<file path="src/rtl/psc_frame_gen.sv">
// psc_frame_gen: handshaked byte serialiser for PSC link frames (SOP, ADDR, CMD, RSV, payload, EOP).
// Define PSC_FRAME_CHECKSUM_EN to insert an XOR checksum beat between payload and EOP.
module psc_frame_gen #(
  parameter int         NUM_CH        = 4,
  parameter int         PAYLOAD_BYTES = 5,
  parameter int         EOP_COUNT     = 2,
  parameter logic [7:0] BASE_ADDR     = 8'h01,
  parameter logic [7:0] TRIG_CMD      = 8'h30,
  parameter logic [7:0] DATA_CMD      = 8'h00,
  parameter logic [7:0] SOP_CHAR      = 8'h3C,
  parameter logic [7:0] EOP_CHAR      = 8'hBC,
  localparam int        CHW           = (NUM_CH > 1) ? $clog2(NUM_CH) : 1
) (
  input  logic                       clk,
  input  logic                       reset_n,
  input  logic                       req_valid,
  output logic                       req_ready,
  input  logic [CHW-1:0]             req_ch,
  input  logic                       req_trigger,
  input  logic [8*PAYLOAD_BYTES-1:0] req_payload,
  input  logic                       abort,
  output logic [7:0]                 tx_data,
  output logic                       tx_k,
  output logic                       tx_valid,
  input  logic                       tx_ready,
  output logic                       busy,
  output logic                       frame_done,
  output logic                       frame_aborted
);

  localparam int MAX_BEATS = (PAYLOAD_BYTES > EOP_COUNT) ?
                             ((PAYLOAD_BYTES > 3) ? PAYLOAD_BYTES : 3) :
                             ((EOP_COUNT > 3) ? EOP_COUNT : 3);
  localparam int CW = $clog2(MAX_BEATS);

  localparam logic [CW-1:0] HDR_LAST = CW'(2);
  localparam logic [CW-1:0] PAY_LAST = CW'(PAYLOAD_BYTES - 1);
  localparam logic [CW-1:0] EOP_LAST = CW'(EOP_COUNT - 1);

  typedef enum logic [2:0] {
    IDLE,
    SOP,
    HDR,
    PAY,
`ifdef PSC_FRAME_CHECKSUM_EN
    CSUM,
`endif
    EOP
  } state_t;

  state_t                     state, state_nxt;
  logic [CW-1:0]              cnt, cnt_nxt;
  logic [CHW-1:0]             ch_q;
  logic                       trig_q;
  logic [8*PAYLOAD_BYTES-1:0] pay_q;
  logic                       abort_q;
  logic                       fire, accept, abort_now, last_eop;
  logic [7:0]                 data_nxt;
  logic                       k_nxt, valid_nxt;

  assign fire      = tx_valid && tx_ready;
  assign accept    = (state == IDLE) && req_valid;
  assign abort_now = abort_q || abort;
  assign last_eop  = (state == EOP) && fire && (cnt == EOP_LAST);
  assign req_ready = (state == IDLE);
  assign busy      = (state != IDLE);

`ifdef PSC_FRAME_CHECKSUM_EN
  logic [7:0] csum_q;

  // Running XOR of every header and payload byte already handed over.
  always_ff @(posedge clk or negedge reset_n) begin
    if (!reset_n)                                csum_q <= 8'h00;
    else if (accept)                             csum_q <= 8'h00;
    else if (fire && (state == HDR || state == PAY)) csum_q <= csum_q ^ tx_data;
  end
`endif

  // NOTE: every variable gets a default at the top so no path leaves it unassigned (no latches).
  always_comb begin
    state_nxt = state;
    cnt_nxt   = cnt;
    case (state)
      IDLE: if (req_valid) begin
        state_nxt = SOP;
        cnt_nxt   = '0;
      end
      SOP: if (fire) begin
        state_nxt = abort_now ? EOP : HDR;
        cnt_nxt   = '0;
      end
      HDR: if (fire) begin
        if (abort_now || cnt == HDR_LAST) begin
          state_nxt = abort_now ? EOP : PAY;
          cnt_nxt   = '0;
        end else begin
          cnt_nxt = cnt + 1'b1;
        end
      end
      PAY: if (fire) begin
        if (abort_now) begin
          state_nxt = EOP;
          cnt_nxt   = '0;
        end else if (cnt == PAY_LAST) begin
`ifdef PSC_FRAME_CHECKSUM_EN
          state_nxt = CSUM;
`else
          state_nxt = EOP;
`endif
          cnt_nxt   = '0;
        end else begin
          cnt_nxt = cnt + 1'b1;
        end
      end
`ifdef PSC_FRAME_CHECKSUM_EN
      CSUM: if (fire) begin
        state_nxt = EOP;
        cnt_nxt   = '0;
      end
`endif
      EOP: if (fire) begin
        if (cnt == EOP_LAST) begin
          state_nxt = IDLE;
          cnt_nxt   = '0;
        end else begin
          cnt_nxt = cnt + 1'b1;
        end
      end
      default: begin
        state_nxt = IDLE;
        cnt_nxt   = '0;
      end
    endcase
  end

  // Byte for the beat about to be presented; it is registered straight onto tx_*.
  always_comb begin
    data_nxt  = 8'h00;
    k_nxt     = 1'b0;
    valid_nxt = 1'b1;
    case (state_nxt)
      SOP: begin
        data_nxt = SOP_CHAR;
        k_nxt    = 1'b1;
      end
      HDR: begin
        if (cnt_nxt == '0)          data_nxt = BASE_ADDR + 8'(ch_q);
        else if (cnt_nxt == CW'(1)) data_nxt = trig_q ? TRIG_CMD : DATA_CMD;
        else                        data_nxt = 8'h00;
      end
      PAY:  data_nxt = pay_q[8*(PAYLOAD_BYTES-1-int'(cnt_nxt)) +: 8];
`ifdef PSC_FRAME_CHECKSUM_EN
      CSUM: data_nxt = csum_q ^ tx_data;
`endif
      EOP: begin
        data_nxt = EOP_CHAR;
        k_nxt    = 1'b1;
      end
      default: valid_nxt = 1'b0;
    endcase
  end

  // NOTE: sequential state uses non-blocking assignments so all registers update together.
  always_ff @(posedge clk or negedge reset_n) begin
    if (!reset_n) begin
      state         <= IDLE;
      cnt           <= '0;
      tx_data       <= 8'h00;
      tx_k          <= 1'b0;
      tx_valid      <= 1'b0;
      abort_q       <= 1'b0;
      frame_done    <= 1'b0;
      frame_aborted <= 1'b0;
    end else begin
      state         <= state_nxt;
      cnt           <= cnt_nxt;
      frame_done    <= last_eop;
      frame_aborted <= last_eop && abort_q;
      // Outputs only move on a handshake (or from IDLE), so stalled beats stay stable.
      if (state == IDLE || fire) begin
        tx_data  <= data_nxt;
        tx_k     <= k_nxt;
        tx_valid <= valid_nxt;
      end
      if (state == IDLE)                  abort_q <= 1'b0;
      else if (abort && state != EOP)     abort_q <= 1'b1;
    end
  end

  // NOTE: the request copy is reset as well so a frame can never carry stale pre-reset X data.
  always_ff @(posedge clk or negedge reset_n) begin
    if (!reset_n) begin
      ch_q   <= '0;
      trig_q <= 1'b0;
      pay_q  <= '0;
    end else if (accept) begin
      ch_q   <= req_ch;
      trig_q <= req_trigger;
      pay_q  <= req_payload;
    end
  end

endmodule

</file>
<file path="config.mk">
export PLATFORM = asap7
export DESIGN_NAME = psc_frame_gen
export DESIGN_NICKNAME = d
export VERILOG_FILES = /design/src/rtl/psc_frame_gen.sv
export SDC_FILE = /design/constraint.sdc
export NUM_CORES = 1
export LEC_CHECK = 0
export BUFFER_PORTS_ARGS = -buffer_cell BUFx3_ASAP7_75t_R
export CORE_MARGIN = 1.5
export CORE_UTILIZATION = 45
export CORNER = BC
export CTS_BUF_LIST = BUFx16f_ASAP7_75t_R
export CTS_CLUSTER_DIAMETER = 50
export CTS_CLUSTER_SIZE = 40
export DETAILED_ROUTE_END_ITERATION = 10
export HOLD_SLACK_MARGIN = 5.0
export PLACE_DENSITY = 0.77
export SLEW_MARGIN = 40
export SYNTH_ARGS = -nofsm -noshare
export SYNTH_HDL_FRONTEND = slang
export SYNTH_SLANG_ARGS = --single-unit
</file>
<file path="constraint.sdc">
# times in ps, capacitances in fF
create_clock -name clk -period 824 [get_ports clk]
set_input_delay 164.8 -clock clk [delete_from_list [all_inputs] [get_ports clk]]
set_output_delay 164.8 -clock clk [all_outputs]
set_load 0.5 [all_outputs]
</file>
<file path="asap7_excerpts/config.mk">
# From asap7/config.mk (excerpt)
# The design's config.mk overrides what is set with ?=.
export DONT_USE_CELLS          = *x1p*_ASAP7* *xp*_ASAP7*
export DONT_USE_CELLS          += SDF* ICG*
export MIN_ROUTING_LAYER       ?= M2
export MIN_CLK_ROUTING_LAYER   ?= M4
export MAX_ROUTING_LAYER       ?= M7
</file>
<file path="asap7_excerpts/tech.lef">
# From asap7/lef/asap7_tech_1x_201209.lef (excerpt)
LAYER M1
  TYPE ROUTING ;
  DIRECTION VERTICAL ;
  PITCH 0.036 ;
  WIDTH 0.018 ;
END M1
LAYER M2
  TYPE ROUTING ;
  DIRECTION HORIZONTAL ;
  WIDTH 0.018 ;
  PITCH 0.045 0.036 ;
END M2
LAYER M3
  TYPE ROUTING ;
  DIRECTION VERTICAL ;
  PITCH 0.036 ;
  WIDTH 0.018 ;
END M3
LAYER M4
  TYPE ROUTING ;
  DIRECTION HORIZONTAL ;
  PITCH 0.048 ;
  WIDTH 0.024 ;
END M4
LAYER M5
  TYPE ROUTING ;
  DIRECTION VERTICAL ;
  PITCH 0.048 ;
  WIDTH 0.024 ;
END M5
LAYER M6
  TYPE ROUTING ;
  DIRECTION HORIZONTAL ;
  PITCH 0.064 ;
  WIDTH 0.032 ;
END M6
LAYER M7
  TYPE ROUTING ;
  DIRECTION VERTICAL ;
  PITCH 0.064 ;
  WIDTH 0.032 ;
  TYPE ROUTING ;
  DIRECTION VERTICAL ;
END M7
# From asap7/lef/asap7sc7p5t_28_R_1x_220121a.lef (excerpt)
SITE asap7sc7p5t
  CLASS CORE ;
  SIZE 0.054 BY 0.270 ;
END asap7sc7p5t
</file>
<file path="asap7_excerpts/setRC.tcl">
# From asap7/setRC.tcl (excerpt)
# Resistance in kohm and capacitance in fF, per um of wire. Final timing uses extracted values instead.
set_layer_rc -layer M2 -resistance 4.62311E-02 -capacitance 1.84542E-01
set_layer_rc -layer M3 -resistance 3.63251E-02 -capacitance 1.53955E-01
set_layer_rc -layer M4 -resistance 2.03083E-02 -capacitance 1.89434E-01
set_layer_rc -layer M5 -resistance 1.93005E-02 -capacitance 1.71593E-01
set_layer_rc -layer M6 -resistance 1.18619E-02 -capacitance 1.76146E-01
set_layer_rc -layer M7 -resistance 1.25311E-02 -capacitance 1.47030E-01
set_wire_rc -signal -resistance 3.23151E-02 -capacitance 1.73323E-01
set_wire_rc -clock -resistance 5.13971E-02 -capacitance 1.44549E-01
</file>
<file path="asap7_excerpts/cells.lib">
/* Excerpt of the cell library that the flow read, with its values unchanged. Cells: for some kinds
   of gate, the type with the most instances after synthesis of the first run. Some cells of the
   worst setup path after synthesis of the first run are included. Some of that path's arcs have
   their delay table, in full. Where several tables fit an arc's edges, the slowest sets its delay;
   tables that set no delay on this path are left out. Further tables are examples, with their first
   few index points only. Units and nominal conditions, the same in each file, are given once. Other
   cells, attributes and tables are omitted. */
/* asap7/lib/NLDM/asap7sc7p5t_AO_RVT_FF_nldm_211120.lib.gz */
library (asap7sc7p5t_AO_RVT_FF_nldm_211120) {
  delay_model : table_lookup;
  capacitive_load_unit (1,ff);
  leakage_power_unit : "1pW";
  time_unit : "1ps";
  voltage_unit : "1V";
  nom_temperature : 0;
  nom_voltage : 0.77;
  operating_conditions (PVT_0P77V_0C) {
    process : 1;
    temperature : 0;
    voltage : 0.77;
  }
  lu_table_template (delay_template_7x7_x1) {
    variable_1 : input_net_transition;
    variable_2 : total_output_net_capacitance;
  }
  cell (AO21x1_ASAP7_75t_R) {
    area : 0.08748;
    leakage_power () {
      value : 82.0151;
    }
    pin (Y) {
      direction : output;
      function : "(A1 * A2) + (B)";
    }
    pin (A1) {
      direction : input;
      capacitance : 0.620008;
    }
    pin (A2) {
      direction : input;
      capacitance : 0.634173;
    }
    pin (B) {
      direction : input;
      capacitance : 0.634463;
    }
  }
  cell (AO221x2_ASAP7_75t_R) {
    area : 0.16038;
    pin (Y) {
      direction : output;
      function : "(A1 * A2) + (B1 * B2) + (C)";
      timing () {
        related_pin : "C";
        timing_sense : positive_unate;
        timing_type : combinational;
        when : "(A1 * !A2 * !B1 * !B2)";
        cell_rise (delay_template_7x7_x1) {
          index_1 ("5, 10, 20, 40, 80, 160, 320");
          index_2 ("1.44, 2.88, 5.76, 11.52, 23.04, 46.08, 92.16");
          values ( \
            "15.7891, 18.2479, 22.4939, 30.3373, 45.6087, 75.9838, 136.641", \
            "17.3737, 19.8283, 24.1346, 31.9724, 47.2223, 77.6203, 138.269", \
            "20.392, 22.8311, 27.071, 34.926, 50.2042, 80.5945, 141.252", \
            "25.2008, 27.6933, 31.9992, 39.8887, 55.1805, 85.5577, 146.226", \
            "31.5062, 34.182, 38.5503, 46.4678, 61.8516, 92.1894, 152.877", \
            "39.5774, 42.5235, 47.1447, 55.1648, 70.4532, 100.846, 161.828", \
            "49.4332, 52.8151, 57.9137, 66.1946, 81.5256, 111.844, 172.431" \
          );
        }
      }
    }
    pin (A1) {
      direction : input;
      capacitance : 0.523944;
    }
    pin (A2) {
      direction : input;
      capacitance : 0.489429;
    }
    pin (B1) {
      direction : input;
      capacitance : 0.570629;
    }
    pin (B2) {
      direction : input;
      capacitance : 0.537131;
    }
    pin (C) {
      direction : input;
      capacitance : 0.533998;
    }
  }
}
/* asap7/lib/NLDM/asap7sc7p5t_OA_RVT_FF_nldm_211120.lib.gz */
library (asap7sc7p5t_OA_RVT_FF_nldm_211120) {
  lu_table_template (delay_template_7x7_x1) {
    variable_1 : input_net_transition;
    variable_2 : total_output_net_capacitance;
  }
  cell (OA31x2_ASAP7_75t_R) {
    area : 0.2187;
    pin (Y) {
      direction : output;
      function : "(A1 * B1) + (A2 * B1) + (A3 * B1)";
      timing () {
        related_pin : "A1";
        timing_sense : positive_unate;
        timing_type : combinational;
        cell_rise (delay_template_7x7_x1) {
          index_1 ("5, 10, 20, 40, 80, 160, 320");
          index_2 ("1.44, 2.88, 5.76, 11.52, 23.04, 46.08, 92.16");
          values ( \
            "21.0511, 23.8419, 28.512, 36.7296, 52.238, 82.7789, 143.637", \
            "22.3755, 25.1763, 29.8385, 38.0545, 53.5683, 84.1128, 144.973", \
            "25.3348, 28.122, 32.7643, 41.0009, 56.5075, 87.0541, 147.914", \
            "30.8592, 33.5804, 38.0418, 46.3204, 61.8335, 92.373, 153.235", \
            "38.2093, 41.0814, 45.8251, 54.1132, 69.7657, 100.368, 161.205", \
            "48.9583, 52.0288, 56.8919, 65.2259, 80.7966, 111.488, 172.451", \
            "64.2234, 67.7271, 72.8456, 81.3841, 97.205, 127.558, 188.547" \
          );
        }
      }
    }
    pin (A1) {
      direction : input;
      capacitance : 0.976859;
    }
    pin (A2) {
      direction : input;
      capacitance : 0.981166;
    }
    pin (A3) {
      direction : input;
      capacitance : 1.15869;
    }
    pin (B1) {
      direction : input;
      capacitance : 0.556164;
    }
  }
}
/* asap7/lib/NLDM/asap7sc7p5t_SIMPLE_RVT_FF_nldm_211120.lib.gz */
library (asap7sc7p5t_SIMPLE_RVT_FF_nldm_250407) {
  lu_table_template (delay_template_7x7) {
    variable_1 : input_net_transition;
    variable_2 : total_output_net_capacitance;
  }
  cell (AND4x1_ASAP7_75t_R) {
    area : 0.10206;
    pin (Y) {
      direction : output;
      function : "(A * B * C * D)";
      timing () {
        related_pin : "D";
        timing_sense : positive_unate;
        timing_type : combinational;
        cell_rise (delay_template_7x7) {
          index_1 ("5, 10, 20, 40, 80, 160, 320");
          index_2 ("0.72, 1.44, 2.88, 5.76, 11.52, 23.04, 46.08");
          values ( \
            "21.5407, 24.4278, 29.2699, 37.665, 53.196, 83.5155, 143.911", \
            "22.1376, 25.022, 29.858, 38.2563, 53.791, 84.1086, 144.489", \
            "23.1777, 26.0617, 30.894, 39.2961, 54.8279, 85.1505, 145.556", \
            "24.6138, 27.5692, 32.4811, 40.9674, 56.5559, 86.8762, 147.269", \
            "26.7493, 29.7651, 34.758, 43.3363, 59.0565, 89.5232, 149.919", \
            "29.9204, 33.1069, 38.3001, 47.0652, 62.9146, 93.4259, 153.977", \
            "34.1975, 37.717, 43.3561, 52.6223, 68.9572, 99.7136, 160.329" \
          );
        }
      }
    }
    pin (A) {
      direction : input;
      capacitance : 0.65759;
    }
    pin (B) {
      direction : input;
      capacitance : 0.613859;
    }
    pin (C) {
      direction : input;
      capacitance : 0.612111;
    }
    pin (D) {
      direction : input;
      capacitance : 0.630056;
    }
  }
  cell (NOR2x1_ASAP7_75t_R) {
    area : 0.08748;
    cell_leakage_power : 45.8729;
    leakage_power () {
      value : 45.8729;
    }
    pin (Y) {
      direction : output;
      function : "(!A * !B)";
    }
    pin (A) {
      direction : input;
      capacitance : 1.08944;
    }
    pin (B) {
      direction : input;
      capacitance : 1.10419;
    }
  }
}
/* asap7/lib/NLDM/asap7sc7p5t_SEQ_RVT_FF_nldm_220123.lib */
library (asap7sc7p5t_SEQ_RVT_FF_nldm_220123) {
  power_lut_template (passive_power_template_7x1) {
    variable_1 : input_transition_time;
  }
  cell (DFFASRHQNx1_ASAP7_75t_R) {
    area : 0.37908;
    leakage_power () {
      value : 190.671;
    }
    pin (QN) {
      direction : output;
      function : "IQN";
    }
    pin (CLK) {
      direction : input;
      capacitance : 0.503152;
      internal_power () {
        when : "(!D * !RESETN * !SETN * !QN)";
        rise_power (passive_power_template_7x1) {
          index_1 ("5, 10");
          values ( \
            "0.3345, 0.32966" \
          );
        }
      }
    }
    pin (D) {
      direction : input;
      capacitance : 0.623429;
    }
    pin (RESETN) {
      direction : input;
      capacitance : 0.802909;
    }
    pin (SETN) {
      direction : input;
      capacitance : 1.16446;
    }
    ff (IQN,IQNN) {
      clear : "!SETN";
      clocked_on : "CLK";
      next_state : "!D";
      preset : "!RESETN";
    }
  }
}
</file>
## The excerpt's cells in the synthesized netlist of the first run

Cells by type:

| cell | number | total area (µm²) |
|---|---|---|
| DFFASRHQNx1 | 62 | 23.503 |
| AO21x1 | 45 | 3.937 |
| NOR2x1 | 40 | 3.499 |
| AND4x1 | 8 | 0.816 |
| OA31x2 | 2 | 0.437 |
| AO221x2 | 1 | 0.160 |
| other types (36) | 208 | 20.208 |
| all cells | 366 | 52.561 |

## Slew, load and delay along the worst setup path after synthesis of the first run

Ideal clock, no wire load.

- Kind: input port to flip-flop
- Arrival at the input port: 164.8 ps

Arcs:

| cell | timing arc | edges | input transition (ps) | fanout | load capacitance (fF) | cell delay (ps) |
|---|---|---|---|---|---|---|
| BUFx2 | A -> Y | rise -> rise | 0.0 | 10 | 7.48 | 20.0 |
| AND4x1 | D -> Y | rise -> rise | 25.0 | 3 | 1.73 | 27.4 |
| AND3x1 | C -> Y | rise -> rise | 16.7 | 1 | 0.96 | 19.5 |
| AOI221x1 | A1 -> Y | rise -> fall | 10.7 | 9 | 7.33 | 41.2 |
| INVx2 | A -> Y | fall -> rise | 76.1 | 5 | 3.12 | 20.3 |
| AND4x1 | D -> Y | rise -> rise | 25.0 | 2 | 1.64 | 27.1 |
| OA211x2 | A1 -> Y | rise -> rise | 16.6 | 1 | 0.96 | 21.6 |
| OA31x2 | A1 -> Y | rise -> rise | 8.8 | 1 | 0.53 | 20.3 |
| AO221x2 | C -> Y | rise -> rise | 7.1 | 1 | 0.62 | 15.1 |

- Arrival time: 377.3 ps
- Data required time: 809.2 ps
- Setup slack: 431.9 ps

==> results of run 1 <==
-- path summary, 6_finish.rpt --
kind                                          from                endpoint  slack, ps  cells past startpoint
worst min-delay path              tx_k$_DFFE_PN0P_        tx_k$_DFFE_PN0P_         40                      1
max in group asynchronous                  reset_n    tx_valid$_DFFE_PN0P_        636                      1
min in group asynchronous                  reset_n   pay_q[13]$_DFFE_PN0P_        140                      1
worst min register to register    tx_k$_DFFE_PN0P_        tx_k$_DFFE_PN0P_         40                      1
worst max-delay path                      tx_ready  tx_data[1]$_DFFE_PN0P_        442                     10
worst max register to register  state[0]$_DFF_PN0_  tx_data[2]$_DFFE_PN0P_        486                      9
-- through the flow --
stage / hold WS, ps / power (W)
floorplan: 38.1 / 0.0000928
CTS: 40.0 / 0.000260
global route: 41.2 / 0.000266
global placement: 39.5 / 0.000102
detailed placement: 39.8 / 0.000102
finish: 39.7 / 0.000259
-- state kept, by name, indices dropped and copies added, names as in the netlist --
name           count
trig_q             1
tx_k               1
state              3
frame_done         1
cnt                3
tx_valid           1
frame_aborted      1
pay_q             40
tx_data            8
ch_q               2
abort_q            1
-- final cells by class --
cell class | instances | area share (%)
clock buffers | 9 | 4.48
clock inverters | 7 | 0.770
inverters | 34 | 2.42
multi-input cells | 248 | 39.8
flip-flops and latches | 62 | 36.5
well taps | 78 | 3.53
tie cells | 62 | 4.21
repair buffers | 61 | 8.29
-- cells in the final DEF, fill, tap and decap left out, types with 4 or more instances in the layout --
| cell | synthesis | layout |
|---|---|---|
| AND3x1 | 32 | 32 |
| AOI21x1 | 4 | 4 |
| INVx1 | 29 | 30 |
| BUFx16f | 0 | 9 |
| INVx3 | 0 | 4 |
| NOR2x1 | 40 | 40 |
| OA211x2 | 7 | 7 |
| OAI21x1 | 4 | 4 |
| TIEHIx1 | 1 | 62 |
| AO21x1 | 45 | 45 |
| AND2x2 | 19 | 18 |
| AND4x1 | 8 | 8 |
| OR3x1 | 9 | 9 |
| DFFASRHQNx1 | 62 | 62 |
| OR4x1 | 6 | 6 |
| OR2x2 | 5 | 5 |
| INVx2 | 5 | 6 |
| BUFx3 | 4 | 61 |
| NAND2x1 | 12 | 12 |
| OR5x1 | 7 | 7 |
| OA21x2 | 14 | 14 |
-- power breakdown --
| part | total [W] | switching, W | internal, W |
|---|---|---|---|
| registers | 0.0000874 | 0 | 0.0000873 |
| clock network | 0.000158 | 0.0000557 | 0.000103 |
| logic | 0.0000132 | 0.00000724 | 0.00000592 |
-- layer usage --
layer / wire, um / share of wire, % / track usage, %
M2: 406 / 37 / 16.2
M6: 0 / 0 / 0
M5: 47 / 4.3 / 2.94
M4: 112 / 10 / 2.29
M3: 527 / 48 / 13.2
M7: 0 / 0 / 0
-- worst max-delay path: stages --
cell,delay [ps]
BUFx3,17
INVx1,21
AO211x2,24
OA221x2,16
AOI221x1,42
INVx2,23
AND4x1,28
OA211x2,23
OA31x2,21
AO221x2,15
-- kinds of logic after synthesis --
| group | count (synthesis) | synth area share, % |
|---|---|---|
| xor+xnor | 3 | 0.915 |
| compound gates | 98 | 21.6 |
| flops | 62 | 44.7 |
| buf+inv | 55 | 6.57 |
| other cells | 1 | 0.0832 |
| simple gates | 147 | 26.1 |
==> results.ini, run 1 <==
[detailed_routing]
antenna_left = 0
drtIter0Drc = 96
vias_per_cell = 6.91
wl_per_cell_um = 1.95
route.detailed.drc = 0
drtPass1Iterations = 4
dr_total_vias = 3875
wirelength_mm = 1.09

[place]
gp_congestion = 0.570
hpwl_um = 812
port_buffers = 61
place_area_um2 = 61.0
placed_cells = 545
pre_cts_ws_ps = 415

[logic_synthesis]
ys_types = 42
synthTopCellsByArea = DFFASRHQNx1 45%, AO21x1 7.5%, NOR2x1 6.7%
synth_ff_type = DFFASRHQNx1
syn_area_um2 = 52.6
synth.top_cells.by_count = 62 x DFFASRHQNx1, 45 x AO21x1, 40 x NOR2x1
synth_seq_cells = 62
yosysWarningCount = 1
synth_top_area_cell = DFFASRHQNx1
synth_top_area_share_pct = 44.7
yosysMostFrequentCell = DFFASRHQNx1
ys_seq_area_share_pct = 44.7
syn_inst = 366
avgSynthCellArea_um2 = 0.144
synth-async-reset-ratio_pct = 100

[global_route]
grt_start_max_net_pins = 72
first_global_vias = 3573
grt-ovfl-total = 0
grt_first_pass_wirelength_mm = 1.78
grt.total_usage_pct = 7.04

[clocking]
clock_latency_ps = 39
cts-buffers-inserted = 9
cts_tree = done
htree_num_levels = 3
path_clk_slew_ps = 8
cts-hold-fix-buffers = 0
cts_buffer_depth = 2
cts_setup_buffers = 0
cts_root_buf = BUFx16f
cts_sinks = 62
cts_resized = 0

[worst_setup_path]
crit_required_ps = 843
crit_path_end_kind = flip-flop
critPathMaxFanout = 11
arrival_ps = 401
path_class = input pin to flip-flop
startpoint_type = input pin

[sta]
slew_headroom_pct = 46.4
setup_viol = 0
fin_tns_setup_ps = 0
final.setup.worst_slack_ps = 442
rsz0062_at_grt = no
slew_viol_final = 0
min_period_ps = 382
fin_skew_ps = 6.14
worst_pin_slew_ps = 172
hold_violations = 0
fin_crit_sh_pct = 46.4
max_freq_ghz = 2.62

[final_layout]
synthToLayoutAreaGrowth_pct = 22.5
nNetsFinal = 526
stdcell_area_um2 = 64.4
fin_cells = 561
regArea_um2 = 23.5
multi_input_area_um2 = 25.6
drive_gt1_share_pct = 30.0
nFillCells = 592
diodes = 0
post-route-util_pct = 56.9

[pwr]
power_density_mw_per_mm2 = 4020
ir_drop_uv = 1730
p_leak_nw = 38.7

[floorplanning]
ios = 62
coreArea_um2 = 113
dieArea_um2 = 191
chipWidth_um = 13.8
start_util_pct = 46.5
dieHeight_um = 13.8
fp-row-count = 39

[run]
maxCapViolCount = 0

[worst_hold_path]
min_path_type = flip-flop to flip-flop

[status]
outcome = finished, final reports clean

Note: power is estimated with default switching activity, not from simulation.
==> run 2: changes to the inputs <==
ABC_AREA = 1   (was default)
PLACE_DENSITY = 0.79   (was 0.77)
clock period = 310 ps   (was 824 ps; I/O delays follow)
==> results.ini, run 2 <==
[clocking]
path_clk_slew_ps = 8
cts_tree = done
cts-hold-fix-buffers = 0
cts_root_buf = BUFx16f
cts-buffers-inserted = 9
clock_latency_ps = 39
cts_setup_buffers = 0
cts_sinks = 62
cts_buffer_depth = 2
cts_resized = 0
htree_num_levels = 3

[sta]
min_period_ps = 297
setup_viol = 0
fin_tns_setup_ps = 0
hold_violations = 0
worst_pin_slew_ps = 148
fin_skew_ps = 4.85
slew_viol_final = 0
max_freq_ghz = 3.36
slew_headroom_pct = 53.7
final.setup.worst_slack_ps = 12.8
rsz0062_at_grt = no
fin_crit_sh_pct = 95.9

[worst_setup_path]
crit_path_end_kind = flip-flop
startpoint_type = flip-flop
path_class = flip-flop to flip-flop
arrival_ps = 317
critPathMaxFanout = 10
crit_required_ps = 330

[logic_synthesis]
avgSynthCellArea_um2 = 0.138
synth_ff_type = DFFASRHQNx1
syn_area_um2 = 54.5
synth_top_area_cell = DFFASRHQNx1
synth-compound-area-share_pct = 20.9
ys_seq_area_share_pct = 43.1
synth.top_cells.by_count = 74 x NOR2x1, 62 x DFFASRHQNx1, 50 x INVx1
yosysWarningCount = 1
synth-async-reset-ratio_pct = 100
ys_types = 30
synth_top_area_share_pct = 43.1
yosysMostFrequentCell = NOR2x1
synth_seq_cells = 62
syn_inst = 394
synth_simple_gate_area_share_pct = 27.6
synth_xor_area_share_pct = 0.882
synthTopCellsByArea = DFFASRHQNx1 43%, NOR2x1 12%, AO21x1 7.7%
synth_comb_area_leader = simple AND/OR/NAND/NOR gates
synth_fa_ha_area_share_pct = 0

[global_route]
grt_start_max_net_pins = 87
grt.total_usage_pct = 6.60
grt-ovfl-total = 0
grt_first_pass_wirelength_mm = 1.70
first_global_vias = 3528

[floorplanning]
ios = 62
chipWidth_um = 14.0
fp-row-count = 40
coreArea_um2 = 118
dieHeight_um = 14.0
start_util_pct = 46.1
dieArea_um2 = 196

[final_layout]
final_cell_mix = 74 x NOR2x1, 63 x BUFx3, 62 x DFFASRHQNx1, 62 x TIEHIx1, 51 x INVx1
drive_gt1_share_pct = 22.5
reg.largest.list = pay_q: 40 flops, tx_data: 8 flops
regMostFlops = pay_q
largest_register_ffs = 40
post-route-util_pct = 57.0
fin_cells = 600
synthToLayoutAreaGrowth_pct = 23.7
nNetsFinal = 563
diodes = 0
final_common_cell = NOR2x1
nFillCells = 619

[detailed_routing]
route.detailed.drc = 0
drtPass1Iterations = 3
wl_per_cell_um = 1.72
antenna_left = 0
wirelength_mm = 1.03
dr_total_vias = 3587
drtIter0Drc = 96
vias_per_cell = 5.98

[run]
maxCapViolCount = 0

[place]
pre_cts_ws_ps = 15.8
hpwl_um = 798
gp_congestion = 0.531
placed_cells = 583
port_buffers = 61

[pwr]
power_density_mw_per_mm2 = 31800
ir_drop_uv = 11500
p_leak_nw = 33.5

[status]
outcome = finished, final reports clean

[worst_hold_path]
min_path_type = input pin to async pin

==> run 2: cell types whose count changed after synthesis, sizes merged, moves of 10 or more <==
cell	before	now
AOI21	4	21
INV	34	55
AND3	33	3
OAI21	4	22
AND2	20	10
NOR2	40	78
NAND2	12	37
==> run 2: final timing paths <==
path / start / end / slack (ps) / cells after the start
min: reset_n / tx_k$_DFFE_PN0P_ / 31 / 1
max in group asynchronous: reset_n / cnt[1]$_DFF_PN0_ / 207 / 2
max reg2reg: state[1]$_DFF_PN0_ / tx_data[5]$_DFFE_PN0P_ / 13 / 13
min reg2reg: tx_valid$_DFFE_PN0P_ / tx_valid$_DFFE_PN0P_ / 46 / 1
min in group clk: req_payload[16] / pay_q[16]$_DFFE_PN0P_ / 35 / 2
max: state[1]$_DFF_PN0_ / tx_data[5]$_DFFE_PN0P_ / 13 / 13
==> run 2: cells by family (layout without fill, tap and decap cells) <==
logic type	Yosys count	after routing
flops	62	62
xor+xnor	3	3
other cells	1	62
simple gates	148	148
compound gates	108	108
buf+inv	72	137
==> run 2: area by class of cell <==
| class | instances | area (um2) | share of cell area [%] |
|---|---|---|---|
| multi-input cells | 259 | 26.9 | 39.9 |
| flip-flops and latches | 62 | 23.5 | 34.8 |
| repair buffers | 66 | 6.12 | 9.08 |
| clock buffers | 9 | 2.89 | 4.28 |
| tie cells | 62 | 2.71 | 4.02 |
| inverters | 55 | 2.55 | 3.78 |
| well taps | 80 | 2.33 | 3.46 |
| clock inverters | 7 | 0.423 | 0.627 |
==> run 2: metrics by stage <==
| stage | total power (W) | area (um2) | hold slack (ps) |
|---|---|---|---|
| 6_report | 0.00214 | 67.5 | 31.5 |
| 5_1_grt | 0.00222 | 67.5 | 33.7 |
| 4_1_cts | 0.00215 | 67.2 | 36.0 |
| 3_5_place_dp | 0.00173 | 63.8 | 46.8 |
| 3_3_place_gp | 0.00172 | 63.8 | 46.2 |
| 2_1_floorplan | 0.00159 | 57.2 | 44.2 |
==> run 2: report_power, final <==
part           internal [W]  leakage [nW]  switching (W)
clock              0.000270          3.18       0.000145
sequential         0.000503          7.06       0.000135
combinational      0.000461          23.2       0.000630
==> run 2: worst max-delay path: stages, from the launching register on <==
cell and delay (ps):
DFFASRHQNx1 56, INVx1 19, NAND2x1 16, NOR2x1 27, NAND3x1 28, INVx1 12
OAI21x1 12, BUFx6f 20, OAI21x1 18, INVx1 22, AOI22x1 12, NAND2x1 13
AOI21x1 8, OAI21x1 9
==> run 2: layer usage <==
layer | up-vias | routed length [um] | GRT usage (%)
M7 | - | 0 | 0
M6 | 0 | 0 | 0
M5 | 0 | 42 | 2.50
M4 | 39 | 81 | 2.36
M3 | 157 | 501 | 12.8
M2 | 1960 | 403 | 14.7
M1 | 1431 | - | -
==> run 3: changes to the inputs <==
CELL_PAD_IN_SITES_DETAIL_PLACEMENT = 1   (was default)
CELL_PAD_IN_SITES_GLOBAL_PLACEMENT = 2   (was default)
CORE_UTILIZATION = 35   (was 45)
PLACE_DENSITY = 0.89   (was 0.79)
==> results.ini, run 3 (same netlist as run 2, synthesis figures left out) <==
[status]
outcome = finished, final reports clean

[sta]
hold_violations = 0
min_period_ps = 293
worst_pin_slew_ps = 217
fin_tns_setup_ps = 0
fin_crit_sh_pct = 94.6
rsz0062_at_grt = no
slew_viol_final = 0
setup_viol = 0
fin_skew_ps = 3.85
max_freq_ghz = 3.41
holdWs_ps = 35.6
slew_headroom_pct = 32.1

[worst_setup_path]
crit_path_end_kind = flip-flop
path_class = flip-flop to flip-flop
startpoint_type = flip-flop
crit_required_ps = 331
critPathMaxFanout = 8
arrival_ps = 314

[worst_hold_path]
min_path_type = input pin to flip-flop

[final_layout]
synthToLayoutAreaGrowth_pct = 24.2
drive_gt1_share_pct = 23.0
post-route-util_pct = 44.9
reg.largest.list = pay_q: 40 flops, tx_data: 8 flops
diodes = 0
stdcell_area_um2 = 67.8
nNetsFinal = 564
fin_cells = 611
regMostFlops = pay_q
final_cell_mix = 73 x NOR2x1, 65 x BUFx3, 62 x DFFASRHQNx1, 62 x TIEHIx1, 50 x INVx1
largest_register_ffs = 40
final_common_cell = NOR2x1

[clocking]
cts_setup_buffers = 0
cts-hold-fix-buffers = 0
cts_root_buf = BUFx16f
cts_buffer_depth = 2
path_clk_slew_ps = 8
clock_latency_ps = 39
cts_resized = 0
cts_tree = done
cts_sinks = 62
htree_num_levels = 3
cts-buffers-inserted = 9

[pwr]
ir_drop_uv = 6230
comb_power_share_pct = 51.3
power_density_mw_per_mm2 = 32100
p_leak_nw = 33.4
power_switching_w = 0.000926
power_frac_clock_pct = 19.5
power.share.sequential_pct = 29.3
internal_power_w = 0.00125
switching_share_pct = 42.6

[detailed_routing]
wl_per_cell_um = 1.86
dr_wl_m3_um = 545
dr_wl_m4_um = 84
drtIter0Drc = 62
dr_total_vias = 3681
route.detailed.drc = 0
vias_per_cell = 6.02
m2_length_um = 472
wirelength_mm = 1.14
drtPass1Iterations = 3
antenna_left = 0

[place]
port_buffers = 61
placed_cells = 595
gp_congestion = 0.557
hpwl_um = 899
place_area_um2 = 64.3

[floorplanning]
start_util_pct = 36.1
dieArea_um2 = 240
dieHeight_um = 15.5
chipWidth_um = 15.5
ios = 62
fp-row-count = 45
coreArea_um2 = 151

[global_route]
grt_start_max_net_pins = 87
first_global_vias = 3620
grt_first_pass_wirelength_mm = 1.87
grt-ovfl-total = 0
grt.total_usage_pct = 6.06

[run]
maxCapViolCount = 0

[run 3: changes by cell type in the layout (fill, tap and decap cells not counted), sizes merged]
| cell | delta |
|---|---|
| BUF | +1 |
[run 3: path summary, 6_finish.rpt]
| path | slack [ps] | cells past startpoint | start | end |
|---|---|---|---|---|
| hold / removal | 36 | 2 | req_payload[6] | pay_q[6]$_DFFE_PN0P_ |
| min in group asynchronous | 39 | 1 | reset_n | pay_q[3]$_DFFE_PN0P_ |
| setup reg to reg | 17 | 12 | state[2]$_DFF_PN0_ | tx_data[7]$_DFFE_PN0P_ |
| hold reg to reg | 47 | 1 | tx_valid$_DFFE_PN0P_ | tx_valid$_DFFE_PN0P_ |
| setup / recovery | 17 | 12 | state[2]$_DFF_PN0_ | tx_data[7]$_DFFE_PN0P_ |
| max in group asynchronous | 225 | 1 | reset_n | tx_data[7]$_DFFE_PN0P_ |
[run 3: per-layer routing]
layer  up-vias  track usage [%]  part of all wire [%]
M1        1433                -                     -
M3         145             11.3                    48
M6           0                0                     0
M4          33             2.99                   7.4
M7           -                0                     0
M5           0             1.94                   3.2
M2        2070             13.5                    41
[run 3: critical path, cell delays in order (launching register included)]
cell and delay [ps]:
DFFASRHQNx1 63, INVx2 20, NOR2x2 18, AND2x4 22
OAI21x1 16, OAI21x1 22, BUFx6f 24, INVx6 11
NOR2x2 19, AOI22x1 16, AND2x2 19, AOI21x1 9
OAI21x1 10
[run 3: cell type report]
cell class,count,area [um2]
well taps,90,2.62
clock inverters,7,0.496
tie cells,62,2.71
inverters,55,2.55
multi-input cells,259,27.0
fillers,987,83.1
flip-flops and latches,62,23.5
clock buffers,9,2.89
repair buffers,67,5.98
[run 3: power by group through the flow]
stage                     Clock [W]  Combinational, W  Sequential, W
final                      0.000423           0.00111       0.000636
after global routing       0.000437           0.00117       0.000646
after CTS                  0.000426           0.00111       0.000639
after detailed placement          0           0.00111       0.000642
after global placement            0           0.00110       0.000641
after floorplan                   0          0.000981       0.000610
[run 3: stage by stage]
step | total power (W) | worst slack (ps)
2_1_floorplan | 0.00159 | 44.8
3_3_place_gp | 0.00174 | 14.3
3_5_place_dp | 0.00175 | 14.4
4_1_cts | 0.00218 | 14.0
5_1_grt | 0.00225 | 6.01
6_report | 0.00217 | 16.8
